`src/rtl/adc_axil_read_ctrl.sv`:
```
// -----------------------------------------------------------------------------
// adc_axil_read_ctrl
//
// AXI4-Lite read-channel slave for the ADC IP register banks. It accepts one
// AR request at a time and checks it against the [C_BASEADDR, C_HIGHADDR]
// window. A valid address gets one read strobe (rd_en/rd_idx) to the register
// file, and rd_data is captured RD_LATENCY cycles later. The block answers with
// OKAY, SLVERR (unaligned address or index past NUM_REGS) or DECERR (address
// outside the window).
//
// Ports
//   ACLK, ARESET          clock; asynchronous active-high reset
//   ARADDR/ARVALID/ARREADY AXI4-Lite read address channel
//   RDATA/RRESP/RVALID/RREADY AXI4-Lite read data channel
//   rd_en, rd_idx         one-cycle read strobe and register index to the
//                         register file (rd_idx holds until the next strobe)
//   rd_data               register file read data
//   rd_err                one-cycle pulse in the first cycle of an error response
// -----------------------------------------------------------------------------
module adc_axil_read_ctrl #(
  parameter int                ADDR_W     = 32,
  parameter int                DATA_W     = 32,
  parameter logic [ADDR_W-1:0] C_BASEADDR = '0,
  parameter logic [ADDR_W-1:0] C_HIGHADDR = ADDR_W'(32'h0000_0FFF),
  parameter int                NUM_REGS   = 8,
  parameter int                RD_LATENCY = 0,
  localparam int               IDX_W      = (NUM_REGS > 1) ? $clog2(NUM_REGS) : 1
) (
  input  logic              ACLK,
  input  logic              ARESET,
  input  logic [ADDR_W-1:0] ARADDR,
  input  logic              ARVALID,
  output logic              ARREADY,
  output logic [DATA_W-1:0] RDATA,
  output logic [1:0]        RRESP,
  output logic              RVALID,
  input  logic              RREADY,
  output logic              rd_en,
  output logic [IDX_W-1:0]  rd_idx,
  input  logic [DATA_W-1:0] rd_data,
  output logic              rd_err
);

  localparam int         BYTE_SH = $clog2(DATA_W / 8);
  localparam logic [2:0] LAT     = 3'(RD_LATENCY);

  localparam logic [1:0] RESP_OKAY   = 2'b00;
  localparam logic [1:0] RESP_SLVERR = 2'b10;
  localparam logic [1:0] RESP_DECERR = 2'b11;

  typedef enum logic [1:0] {
    S_IDLE,
    S_DECODE,
    S_WAIT,
    S_RESP
  } state_t;

  state_t state_q, state_d;

  logic              arready_q;
  logic              rvalid_q;
  logic [DATA_W-1:0] rdata_q;
  logic [1:0]        rresp_q;
  logic              rd_en_q;
  logic [IDX_W-1:0]  rd_idx_q;
  logic              rd_err_q;
  logic [1:0]        resp_code_q;   // classification of the accepted address
  logic [2:0]        cnt_q;         // latency counter, counts WAIT cycles

  // ---------------------------------------------------------------------------
  // Address classification. It is evaluated on ARADDR and registered on the AR
  // handshake, so the DECODE cycle drives rd_en/rd_idx straight from flops.
  // The registered result is the latched copy of the address, and later ARADDR
  // changes do not affect it. The offset is only formed inside the window, so
  // the subtraction never wraps.
  // ---------------------------------------------------------------------------
  logic              in_win;
  logic              unaligned;
  logic              idx_ok;
  logic [ADDR_W-1:0] offset;
  logic [ADDR_W-1:0] idx_full;
  logic [1:0]        dec_resp;

  // NOTE: every signal written in an always_comb gets a default first, so no
  // path through the block can leave it unassigned and infer a latch.
  always_comb begin
    in_win    = (ARADDR >= C_BASEADDR) && (ARADDR <= C_HIGHADDR);
    offset    = in_win ? (ARADDR - C_BASEADDR) : '0;
    idx_full  = offset >> BYTE_SH;
    unaligned = |offset[BYTE_SH-1:0];
    idx_ok    = idx_full < ADDR_W'(NUM_REGS);
    if (!in_win) begin
      dec_resp = RESP_DECERR;
    end else if (unaligned || !idx_ok) begin
      dec_resp = RESP_SLVERR;
    end else begin
      dec_resp = RESP_OKAY;
    end
  end

  // ---------------------------------------------------------------------------
  // FSM state register
  // ---------------------------------------------------------------------------
  // NOTE: sequential state uses non-blocking assignments only. Every flop then
  // samples pre-edge values, and the order of the processes does not matter.
  always_ff @(posedge ACLK or posedge ARESET) begin
    if (ARESET) begin
      state_q <= S_IDLE;
    end else begin
      state_q <= state_d;
    end
  end

  // ---------------------------------------------------------------------------
  // FSM next state
  // ---------------------------------------------------------------------------
  always_comb begin
    state_d = state_q;
    case (state_q)
      S_IDLE: begin
        if (ARVALID && arready_q) state_d = S_DECODE;
      end
      S_DECODE: begin
        if (resp_code_q != RESP_OKAY || RD_LATENCY == 0) begin
          state_d = S_RESP;
        end else begin
          state_d = S_WAIT;
        end
      end
      S_WAIT: begin
        if (cnt_q == LAT) state_d = S_RESP;
      end
      S_RESP: begin
        if (RREADY) state_d = S_IDLE;
      end
      default: state_d = S_IDLE;
    endcase
  end

  // ---------------------------------------------------------------------------
  // Channel datapath and handshake flags
  // ---------------------------------------------------------------------------
  always_ff @(posedge ACLK or posedge ARESET) begin
    if (ARESET) begin
      arready_q   <= 1'b0;
      rvalid_q    <= 1'b0;
      rdata_q     <= '0;
      rresp_q     <= RESP_OKAY;
      rd_en_q     <= 1'b0;
      rd_idx_q    <= '0;
      rd_err_q    <= 1'b0;
      resp_code_q <= RESP_OKAY;
      cnt_q       <= '0;
    end else begin
      // Both strobes are single-cycle pulses.
      rd_en_q  <= 1'b0;
      rd_err_q <= 1'b0;
      case (state_q)
        S_IDLE: begin
          if (ARVALID && arready_q) begin
            arready_q   <= 1'b0;
            resp_code_q <= dec_resp;
            if (dec_resp == RESP_OKAY) begin
              rd_en_q  <= 1'b1;
              rd_idx_q <= idx_full[IDX_W-1:0];
            end
          end else begin
            // Raises ARREADY on the first edge after reset is released.
            arready_q <= 1'b1;
          end
        end
        S_DECODE: begin
          if (resp_code_q != RESP_OKAY) begin
            rvalid_q <= 1'b1;
            rresp_q  <= resp_code_q;
            rdata_q  <= '0;
            rd_err_q <= 1'b1;
          end else if (RD_LATENCY == 0) begin
            // At zero latency the data is valid during the rd_en cycle.
            rvalid_q <= 1'b1;
            rresp_q  <= RESP_OKAY;
            rdata_q  <= rd_data;
          end else begin
            cnt_q <= 3'd1;
          end
        end
        S_WAIT: begin
          if (cnt_q == LAT) begin
            rvalid_q <= 1'b1;
            rresp_q  <= RESP_OKAY;
            rdata_q  <= rd_data;
            cnt_q    <= '0;
          end else begin
            cnt_q <= cnt_q + 3'd1;
          end
        end
        S_RESP: begin
          // RDATA/RRESP are not touched here, so they stay stable while stalled.
          if (RREADY) begin
            rvalid_q  <= 1'b0;
            arready_q <= 1'b1;
          end
        end
        default: begin
          rvalid_q  <= 1'b0;
          arready_q <= 1'b0;
        end
      endcase
    end
  end

  assign ARREADY = arready_q;
  assign RVALID  = rvalid_q;
  assign RDATA   = rdata_q;
  assign RRESP   = rresp_q;
  assign rd_en   = rd_en_q;
  assign rd_idx  = rd_idx_q;
  assign rd_err  = rd_err_q;

endmodule

```
`config.mk`:
```
export PLATFORM = asap7
export DESIGN_NAME = adc_axil_read_ctrl
export DESIGN_NICKNAME = d
export VERILOG_FILES = /design/src/rtl/adc_axil_read_ctrl.sv
export SDC_FILE = /design/constraint.sdc
export NUM_CORES = 1
export LEC_CHECK = 0
export BUFFER_PORTS_ARGS = -buffer_cell BUFx4_ASAP7_75t_R
export CAP_MARGIN = 25
export CORE_ASPECT_RATIO = 1.75
export CORE_UTILIZATION = 30
export CORNER = BC
export DETAILED_ROUTE_END_ITERATION = 8
export PLACE_DENSITY = 0.58
export SLEW_MARGIN = 20
export SYNTH_ARGS = -nofsm -noshare
export SYNTH_HDL_FRONTEND = slang
export SYNTH_SLANG_ARGS = --single-unit
```
`constraint.sdc`:
```
# times in ps, capacitances in fF
create_clock -name ACLK -period 370 [get_ports ACLK]
set_input_delay 55.5 -clock ACLK [delete_from_list [all_inputs] [get_ports ACLK]]
set_output_delay 55.5 -clock ACLK [all_outputs]
set_load 2 [all_outputs]
```
==> qor.json, run 1 <==
{
  "start_kind": "flop",
  "cts_hold_buf": 0,
  "num-fill-cells": 626,
  "critical_path.startpoint": "state_q[0]$_DFFE_PP0P_",
  "drt_wirelength_microns": 837,
  "crit_slowest_cell": "DFFASRHQNx1_ASAP7_75t_R",
  "numPortBuffers": 108,
  "fp.dieArea_sq_um": 165,
  "period_needed_ps": 252,
  "crit_chain": "XOR2x2 -> NAND2x2 -> AO21x2",
  "cts-root-buf": "BUFx4_ASAP7_75t_R",
  "clk-insertion-delay-late_ps": 43,
  "netlist-cell-type-count": 31,
  "rsz0062_at_grt": "no",
  "r2r_cells": 3,
  "area.sequential_sq_um": 18.2,
  "slew_violations": 0,
  "rows": 52,
  "ys.warnings.count": 1,
  "grt_pass1_wl_mm": 1.32,
  "r2r_setup_slk_ps": 118,
  "crit_path_end_kind": "flop",
  "worst-path-max-fanout": 33,
  "final.setup.tns_ps": 0,
  "hold_path_depth": 3,
  "synth_most_common_cell": "DFFASRHQNx1_ASAP7_75t_R",
  "globalRoute.totalOverflow": 0,
  "ys_dominant_reg_cell": "DFFASRHQNx1_ASAP7_75t_R",
  "fp.dieH_microns": 16.3,
  "worst_slew_pin_slew_ps": 122,
  "clock-sinks": 48,
  "critical_path_arrival_ps": 282,
  "yosys-top-cells-count": "DFFASRHQNx1_ASAP7_75t_R (48), INVx1_ASAP7_75t_R (44), AND4x1_ASAP7_75t_R (33), AO21x2_ASAP7_75t_R (30), OR4x1_ASAP7_75t_R (8)",
  "critical-path-max-stage-delay_ps": 77,
  "multi_input_comb_area_sq_um": 12.9,
  "num_antenna_cells": 0,
  "start_util_pct": 30.7,
  "finalWeightedCongestion": 0.532,
  "netlist_instances": 235,
  "min-delay-start": "rd_data[31]",
  "timing_hold_violations_final": 0,
  "final_net_count": 451,
  "status": "complete, no violations",
  "totalPowerFinal_mw": 0.988,
  "numCtsBuffers": 5,
  "max-clock-path-buffers": 2,
  "groute.usage.overall_pct": 6.41,
  "post_drt_wl_per_cell_microns": 1.72,
  "syn_to_final_growth_pct": 44.2,
  "synth.cell_area_sq_um": 34.9,
  "path_class": "reg2reg",
  "netlist_top_cells_area": "DFFASRHQNx1_ASAP7_75t_R (52%), AND4x1_ASAP7_75t_R (9.6%), AO21x2_ASAP7_75t_R (8.8%)",
  "detail_route.drc_violations": 0,
  "worst_ep_required_time_ps": 400,
  "fmax_mhz": 3960,
  "leakage_power_summed_over_all_cells_nw": 25.7,
  "total_number_of_vias": 2723,
  "dr.pass1.iters": 3,
  "power_per_cell_area_mw_per_mm2": 19600,
  "syn_avg_cell_area_sq_um": 0.149,
  "reg2reg_capture_point": "RDATA[27]$_DFFE_PP0P_",
  "die_outline_width_microns": 10.2,
  "cts_setup_buffers": 0,
  "final_min_period_over_clock_period_pct": 68.2,
  "yosys.area.top_type": "DFFASRHQNx1_ASAP7_75t_R",
  "min_delay_path_class": "in2reg",
  "async_flop_share_pct": 100,
  "synth-seq-cells": 48,
  "cts_tree": "built",
  "h_tree_lvls": 2,
  "grt_pass1_vias": 2723,
  "antenna_left": 0,
  "cts_resized": 0,
  "max_slew_margin_pct": 61.9,
  "maxCapViolations": 0,
  "holdPathEnd": "RDATA[31]$_DFFE_PP0P_",
  "ys_seq_area_share_pct": 52.1,
  "core-area_sq_um": 114,
  "route.detailed.vias_per_inst": 5.59,
  "top_cell_type_s_share_of_synthesized_area_pct": 52.1,
  "timing.final.setup_violations": 0,
  "clk_pin_slew_ps": 19,
  "largest_net_degree_at_the_start_of_global_routing": 49,
  "final_layout_size_suffix_gt1_share_pct": 43.9,
  "regToRegStartpoint": "state_q[0]$_DFFE_PP0P_",
  "timing.clock.skew_ps": 1.98,
  "floorplan.io_pins": 109,
  "hpwl_microns": 641,
  "power.ir.vdd_worst_mv": 6.36,
  "dr_iter_0_viols": 61
}
## sequential cells by signal (all words and copies together), names as in the netlist, 2 cells and up
register     cells
RDATA           32
state_q          2
cnt_q            3
RRESP            2
resp_code_q      2
rd_idx           3
## worst max path at each step
stage / endpoint / slack [ps] / cells past startpoint
finish: RDATA[27]$_DFFE_PP0P_ / 118 / 3
global placement: RDATA[0]$_DFFE_PP0P_ / 126 / 3
global route: RDATA[25]$_DFFE_PP0P_ / 109 / 3
floorplan: RDATA[0]$_DFFE_PP0P_ / 202 / 6
CTS: RDATA[25]$_DFFE_PP0P_ / 120 / 3
detailed placement: RDATA[25]$_DFFE_PP0P_ / 123 / 3
## worst max-delay path: cells and delay by family, from the launching register on
kind             cells  cell delay [ps]
flip-flops           1               77
AO/OA/AOI/OAI        1               28
XOR/XNOR             1               59
AND/OR/NAND/NOR      1               58
## placed cells by master, fill, tap and decap left out, types with 4 or more instances in the layout
master	Yosys	layout
OR3x1_ASAP7_75t_R	6	6
INVx1_ASAP7_75t_R	44	44
AND3x1_ASAP7_75t_R	4	4
AO21x2_ASAP7_75t_R	30	30
AND2x2_ASAP7_75t_R	4	4
AO21x1_ASAP7_75t_R	7	7
DFFASRHQNx1_ASAP7_75t_R	48	48
AOI21x1_ASAP7_75t_R	4	4
OR4x1_ASAP7_75t_R	8	8
BUFx4_ASAP7_75t_R	0	113
TIEHIx1_ASAP7_75t_R	1	48
AND4x1_ASAP7_75t_R	33	33
## cell type report
cell class / count / area share (%)
sequential: 48 / 36.2
inverter: 47 / 4.20
tap: 104 / 6.03
tie: 48 / 4.17
timing repair buffer: 110 / 22.2
clock buffer: 7 / 1.62
multi-input combinational: 123 / 25.6
## stage by stage
stage | area (sq um) | utilization (%) | worst slack [ps] | instances | hold WS, ps
after CTS | 50.3 | 44.3 | 120 | 487 | 35.6
after detailed placement | 49.5 | 43.5 | 123 | 480 | 41.3
after global routing | 50.3 | 44.3 | 109 | 487 | 35.1
final | 50.3 | 44.3 | 118 | 487 | 36.8
after floorplan | 37.0 | - | 202 | 282 | 39.0
after global placement | 49.5 | 43.5 | 126 | 480 | 41.9
## where the power goes
part	internal (mW)	switching, mW
logic	0.273	0.270
clock network	0.0543	0.0605
registers	0.285	0.0457
## metal layers
| layer | wire [microns] | share of wire (%) | global-route usage, % |
|---|---|---|---|
| M7 | 0 | 0 | 0 |
| M6 | 0 | 0 | 0 |
| M4 | 109 | 13 | 3.78 |
| M3 | 408 | 49 | 12.6 |
| M5 | 53 | 6.3 | 2.99 |
| M2 | 265 | 32 | 12.2 |
## kinds of logic after synthesis
logic type      count (synthesis)  share of synthesized area [%]
flops                          48                           52.1
buf+inv                        63                           10.9
xor+xnor                        3                           1.38
other cells                     1                          0.125
compound gates                 50                           15.2
simple gates                   70                           20.3
(Power assumes the default switching activity.)
==> run 2, diff against run 1 <==
clock period = 240 ps   (was 370 ps; I/O delays follow)
==> qor.json, run 2 (synthesis results as in run 1) <==
{
  "syn_to_final_growth_pct": 45.0,
  "finalWeightedCongestion": 0.529,
  "layout_setup_ws_ps": 42.5,
  "multi_input_comb_area_sq_um": 12.9,
  "worst_ep_required_time_ps": 271,
  "r2r_setup_slk_ps": 42,
  "final.setup.tns_ps": 0,
  "path_class": "reg2reg",
  "fmax_mhz": 5060,
  "drt_wirelength_microns": 836,
  "p_comb_share_pct": 57.1,
  "core-area_sq_um": 114,
  "clock-sinks": 48,
  "layout_common_cells": "BUFx4_ASAP7_75t_R (113), DFFASRHQNx1_ASAP7_75t_R (48), TIEHIx1_ASAP7_75t_R (48)",
  "groute.usage.overall_pct": 6.54,
  "final_layout_size_suffix_gt1_share_pct": 44.4,
  "area.sequential_sq_um": 18.2,
  "grt_pass1_vias": 2704,
  "antenna_left": 0,
  "netSwitchingPower_mw": 0.595,
  "rsz0062_at_grt": "no",
  "detailroute.wirelength.m3_microns": 421,
  "num_antenna_cells": 0,
  "cts-root-buf": "BUFx4_ASAP7_75t_R",
  "slew_violations": 0,
  "num-fill-cells": 647,
  "route.detailed.vias_per_inst": 5.56,
  "setup.worst_path.end": "RDATA[19]$_DFFE_PP0P_",
  "fp.dieArea_sq_um": 165,
  "wirelength_m2_microns": 267,
  "largest_net_degree_at_the_start_of_global_routing": 36,
  "clk_pin_slew_ps": 24,
  "numCtsBuffers": 5,
  "globalRoute.totalOverflow": 0,
  "place_ws_ps": 48.1,
  "detail_route.drc_violations": 0,
  "post-route-util_pct": 44.5,
  "hpwl_microns": 669,
  "total_number_of_vias": 2732,
  "start_util_pct": 30.7,
  "status": "complete, no violations",
  "pwr-share-seq_pct": 32.0,
  "worst_slew_pin_slew_ps": 109,
  "worst-path-max-fanout": 32,
  "maxCapViolations": 0,
  "final_net_count": 454,
  "cts_setup_buffers": 0,
  "period_needed_ps": 198,
  "reg2reg_capture_point": "RDATA[19]$_DFFE_PP0P_",
  "h_tree_lvls": 2,
  "max-clock-path-buffers": 2,
  "power_per_cell_area_mw_per_mm2": 30200,
  "power.internal_mw": 0.931,
  "layout_commonest_cell": "BUFx4_ASAP7_75t_R",
  "numPortBuffers": 108,
  "critical_path.startpoint": "state_q[0]$_DFFE_PP0P_",
  "cts_resized": 0,
  "cts_tree": "built",
  "critical_path_arrival_ps": 228,
  "regToRegStartpoint": "state_q[0]$_DFFE_PP0P_",
  "post_drt_wl_per_cell_microns": 1.70,
  "power.ir.vdd_worst_mv": 7.24,
  "grt_pass1_wl_mm": 1.35,
  "max_slew_margin_pct": 66.0,
  "fp.dieH_microns": 16.3,
  "cts_hold_buf": 0,
  "r2r_cells": 4,
  "start_kind": "flop",
  "die_outline_width_microns": 10.2,
  "largest_register_ffs": 32,
  "m4_wirelength_from_detailed_routing_microns": 101,
  "dr.pass1.iters": 3,
  "final_min_period_over_clock_period_pct": 82.3,
  "timing_hold_violations_final": 0,
  "leakage_power_summed_over_all_cells_nw": 25.9,
  "crit_path_end_kind": "flop",
  "min_delay_path_class": "in2reg",
  "timing.clock.skew_ps": 2.43,
  "clk-insertion-delay-late_ps": 44,
  "dr_iter_0_viols": 72,
  "power_frac_clock_pct": 10.8,
  "timing.final.setup_violations": 0,
  "rows": 52,
  "floorplan.io_pins": 109,
  "power.share.switching_pct": 39.0
}
==> run 2: worst min path at each step <==
stage,from,slack [ps],cells after the start,endpoint
2_1_floorplan,RRESP[1]$_DFFE_PP0P_,39,1,RRESP[1]$_DFFE_PP0P_
3_3_place_gp,RRESP[0]$_DFFE_PP0P_,42,1,RRESP[0]$_DFFE_PP0P_
3_5_place_dp,RRESP[0]$_DFFE_PP0P_,41,1,RRESP[0]$_DFFE_PP0P_
4_1_cts,rd_data[15],16,3,RDATA[15]$_DFFE_PP0P_
5_1_grt,rd_data[17],14,3,RDATA[17]$_DFFE_PP0P_
6_report,rd_data[25],16,3,RDATA[25]$_DFFE_PP0P_
==> run 2: worst max-delay path: stages, from the launching register on <==
cell and delay [ps]:
DFFASRHQNx1_ASAP7_75t_R 54, BUFx3_ASAP7_75t_R 26, AO22x2_ASAP7_75t_R 49, AND4x1_ASAP7_75t_R 27, AO21x2_ASAP7_75t_R 13
==> run 2: through the flow <==
step / hold WS, ps / instances / cell area (sq um) / total power, mW
5_1_grt: 14.4 / 491 / 50.6 / 1.59
2_1_floorplan: 39.0 / 282 / 37.0 / 1.12
6_report: 15.9 / 491 / 50.6 / 1.53
3_5_place_dp: 41.4 / 483 / 49.8 / 1.38
3_3_place_gp: 42.2 / 483 / 49.8 / 1.37
4_1_cts: 15.8 / 491 / 50.6 / 1.54
==> run 2: power by group through the flow <==
stage | combinational (mW) | clock, mW | sequential, mW
after global placement | 0.872 | 0 | 0.499
final | 0.872 | 0.165 | 0.489
after global routing | 0.917 | 0.177 | 0.496
after floorplan | 0.628 | 0 | 0.495
after CTS | 0.880 | 0.170 | 0.490
after detailed placement | 0.877 | 0 | 0.499
==> run 2: layout make-up <==
| cell class | count | area share (%) |
|---|---|---|
| Multi-Input combinational cell | 123 | 25.4 |
| Clock buffer | 5 | 1.01 |
| Timing Repair Buffer | 113 | 22.8 |
| Tap cell | 104 | 5.99 |
| Clock inverter | 3 | 0.519 |
| Tie cell | 48 | 4.15 |
| Sequential cell | 48 | 36.0 |
| Inverter | 47 | 4.18 |
==> run 2: routing by layer <==
layer,vias to the layer above,track usage [%],part of all wire [%]
M1,1056,-,-
M2,1449,12.4,32
M3,180,13.3,50
M4,47,3.73,12
M5,0,2.69,5.4
M6,0,0,0
M7,-,0,0
==> run 3, diff against run 2 <==
clock period = 200 ps   (was 240 ps; I/O delays follow)
==> qor.json, run 3 (synthesis results as in run 1) <==
{
  "leakage_power_summed_over_all_cells_nw": 26.8,
  "drt_wirelength_microns": 847,
  "period_needed_ps": 185,
  "crit_chain": "AND3x1 -> OR3x1 -> BUFx3 -> AND4x1 -> AO21x2",
  "critical_path_arrival_ps": 216,
  "worst_slew_pin_slew_ps": 92.2,
  "timing_hold_violations_final": 0,
  "status": "complete, no violations",
  "worst-path-max-fanout": 26,
  "crit_path_end_kind": "flop",
  "max_slew_margin_pct": 71.2,
  "start_util_pct": 30.7,
  "largest_net_degree_at_the_start_of_global_routing": 37,
  "maxCapViolations": 0,
  "grt_busiest_layer": "M3",
  "grt_pass1_wl_mm": 1.35,
  "cts_hold_buf": 0,
  "floorplan.io_pins": 109,
  "die_outline_width_microns": 10.2,
  "crit_slowest_cell": "DFFASRHQNx1_ASAP7_75t_R",
  "area.sequential_sq_um": 18.2,
  "syn_to_final_growth_pct": 47.3,
  "post-place-cells": 489,
  "clock-sinks": 48,
  "slew_violations": 0,
  "h_tree_lvls": 2,
  "num_antenna_cells": 0,
  "cts_setup_buffers": 0,
  "grt_pass1_vias": 2784,
  "use_m3_pct": 13.7,
  "critical-path-max-stage-delay_ps": 49,
  "final_net_count": 460,
  "cts_tree": "built",
  "power.ir.vdd_worst_mv": 7.93,
  "hpwl_microns": 671,
  "numCtsBuffers": 5,
  "layout_common_cells": "BUFx4_ASAP7_75t_R (113), DFFASRHQNx1_ASAP7_75t_R (48), TIEHIx1_ASAP7_75t_R (48)",
  "fmax_mhz": 5390,
  "num-fill-cells": 626,
  "critPathTopFamily": "simple AND/OR/NAND/NOR gates",
  "globalRoutem4Util_pct": 3.78,
  "final.setup.tns_ps": 0,
  "multi_input_comb_area_sq_um": 12.9,
  "clk-insertion-delay-late_ps": 42,
  "rsz0062_at_grt": "no",
  "final_layout_size_suffix_gt1_share_pct": 45.2,
  "antenna_left": 0,
  "largest_register_ffs": 32,
  "detail_route.drc_violations": 0,
  "timing.final.setup_violations": 0,
  "rows": 52,
  "route.detailed.vias_per_inst": 5.50,
  "final-instance-count-excl-fill": 496,
  "dr.pass1.iters": 2,
  "fp.dieArea_sq_um": 165,
  "numPortBuffers": 108,
  "grt_util_m2_pct": 12.0,
  "min_delay_path_class": "in2async",
  "finalWeightedCongestion": 0.526,
  "total_number_of_vias": 2730,
  "cts_resized": 0,
  "fp.dieH_microns": 16.3,
  "cts-root-buf": "BUFx4_ASAP7_75t_R",
  "final_min_period_over_clock_period_pct": 92.7,
  "layout_commonest_cell": "BUFx4_ASAP7_75t_R",
  "core-area_sq_um": 114,
  "groute.usage.overall_pct": 6.54,
  "path_class": "reg2reg",
  "timing.clock.skew_ps": 2.34,
  "globalRoute.totalOverflow": 0,
  "clk_pin_slew_ps": 18,
  "max-clock-path-buffers": 2,
  "power_per_cell_area_mw_per_mm2": 37200,
  "post_drt_wl_per_cell_microns": 1.71,
  "worst_ep_required_time_ps": 230,
  "start_kind": "flop",
  "dr_iter_0_viols": 41,
  "timing.critical_path.buf_inv": 1
}
[run 3: area by class of cell]
class | count | area share [%]
Timing Repair Buffer | 119 | 23.9
Clock buffer | 7 | 1.59
Tie cell | 48 | 4.08
Inverter | 47 | 4.11
Sequential cell | 48 | 35.4
Multi-Input combinational cell | 123 | 25.0
Tap cell | 104 | 5.90
[run 3: worst paths after layout]
kind	startpoint	end	slack, ps	cells past startpoint
min	ARESET	ARREADY$_DFFE_PP0P_	11	2
max reg2reg	cnt_q[1]$_DFFE_PP0P_	RDATA[21]$_DFFE_PP0P_	15	5
max	cnt_q[1]$_DFFE_PP0P_	RDATA[21]$_DFFE_PP0P_	15	5
min reg2reg	RRESP[1]$_DFFE_PP0P_	RRESP[1]$_DFFE_PP0P_	42	1
min in group ACLK	rd_data[31]	RDATA[31]$_DFFE_PP0P_	11	3
max in group asynchronous	ARESET	RDATA[18]$_DFFE_PP0P_	130	3
[run 3: per-layer routing]
layer | wire (microns) | share of wire [%]
M5 | 44 | 5.2
M2 | 276 | 33
M7 | 0 | 0
M3 | 421 | 50
M6 | 0 | 0
M4 | 104 | 12
[run 3: stage by stage]
| step | hold slack [ps] | util, % | setup WS, ps | total power [mW] | cell area [sq um] |
|---|---|---|---|---|---|
| after floorplan | 39.0 | - | 32.0 | 1.35 | 37.0 |
| after global placement | 42.4 | 44.5 | 22.1 | 1.72 | 50.6 |
| after detailed placement | 41.5 | 44.5 | 20.4 | 1.72 | 50.6 |
| after CTS | 10.2 | 45.2 | 16.8 | 1.93 | 51.4 |
| after global routing | 9.31 | 45.2 | 8.74 | 1.99 | 51.4 |
| final | 10.5 | 45.2 | 14.5 | 1.91 | 51.4 |
[run 3: where the power goes]
part / leakage (nW) / internal (mW) / switching, mW / total (mW)
clock: 0.652 / 0.100 / 0.112 / 0.212
sequential: 5.11 / 0.527 / 0.0625 / 0.589
combinational: 21.1 / 0.574 / 0.538 / 1.11
total: 26.8 / 1.20 / 0.713 / 1.91
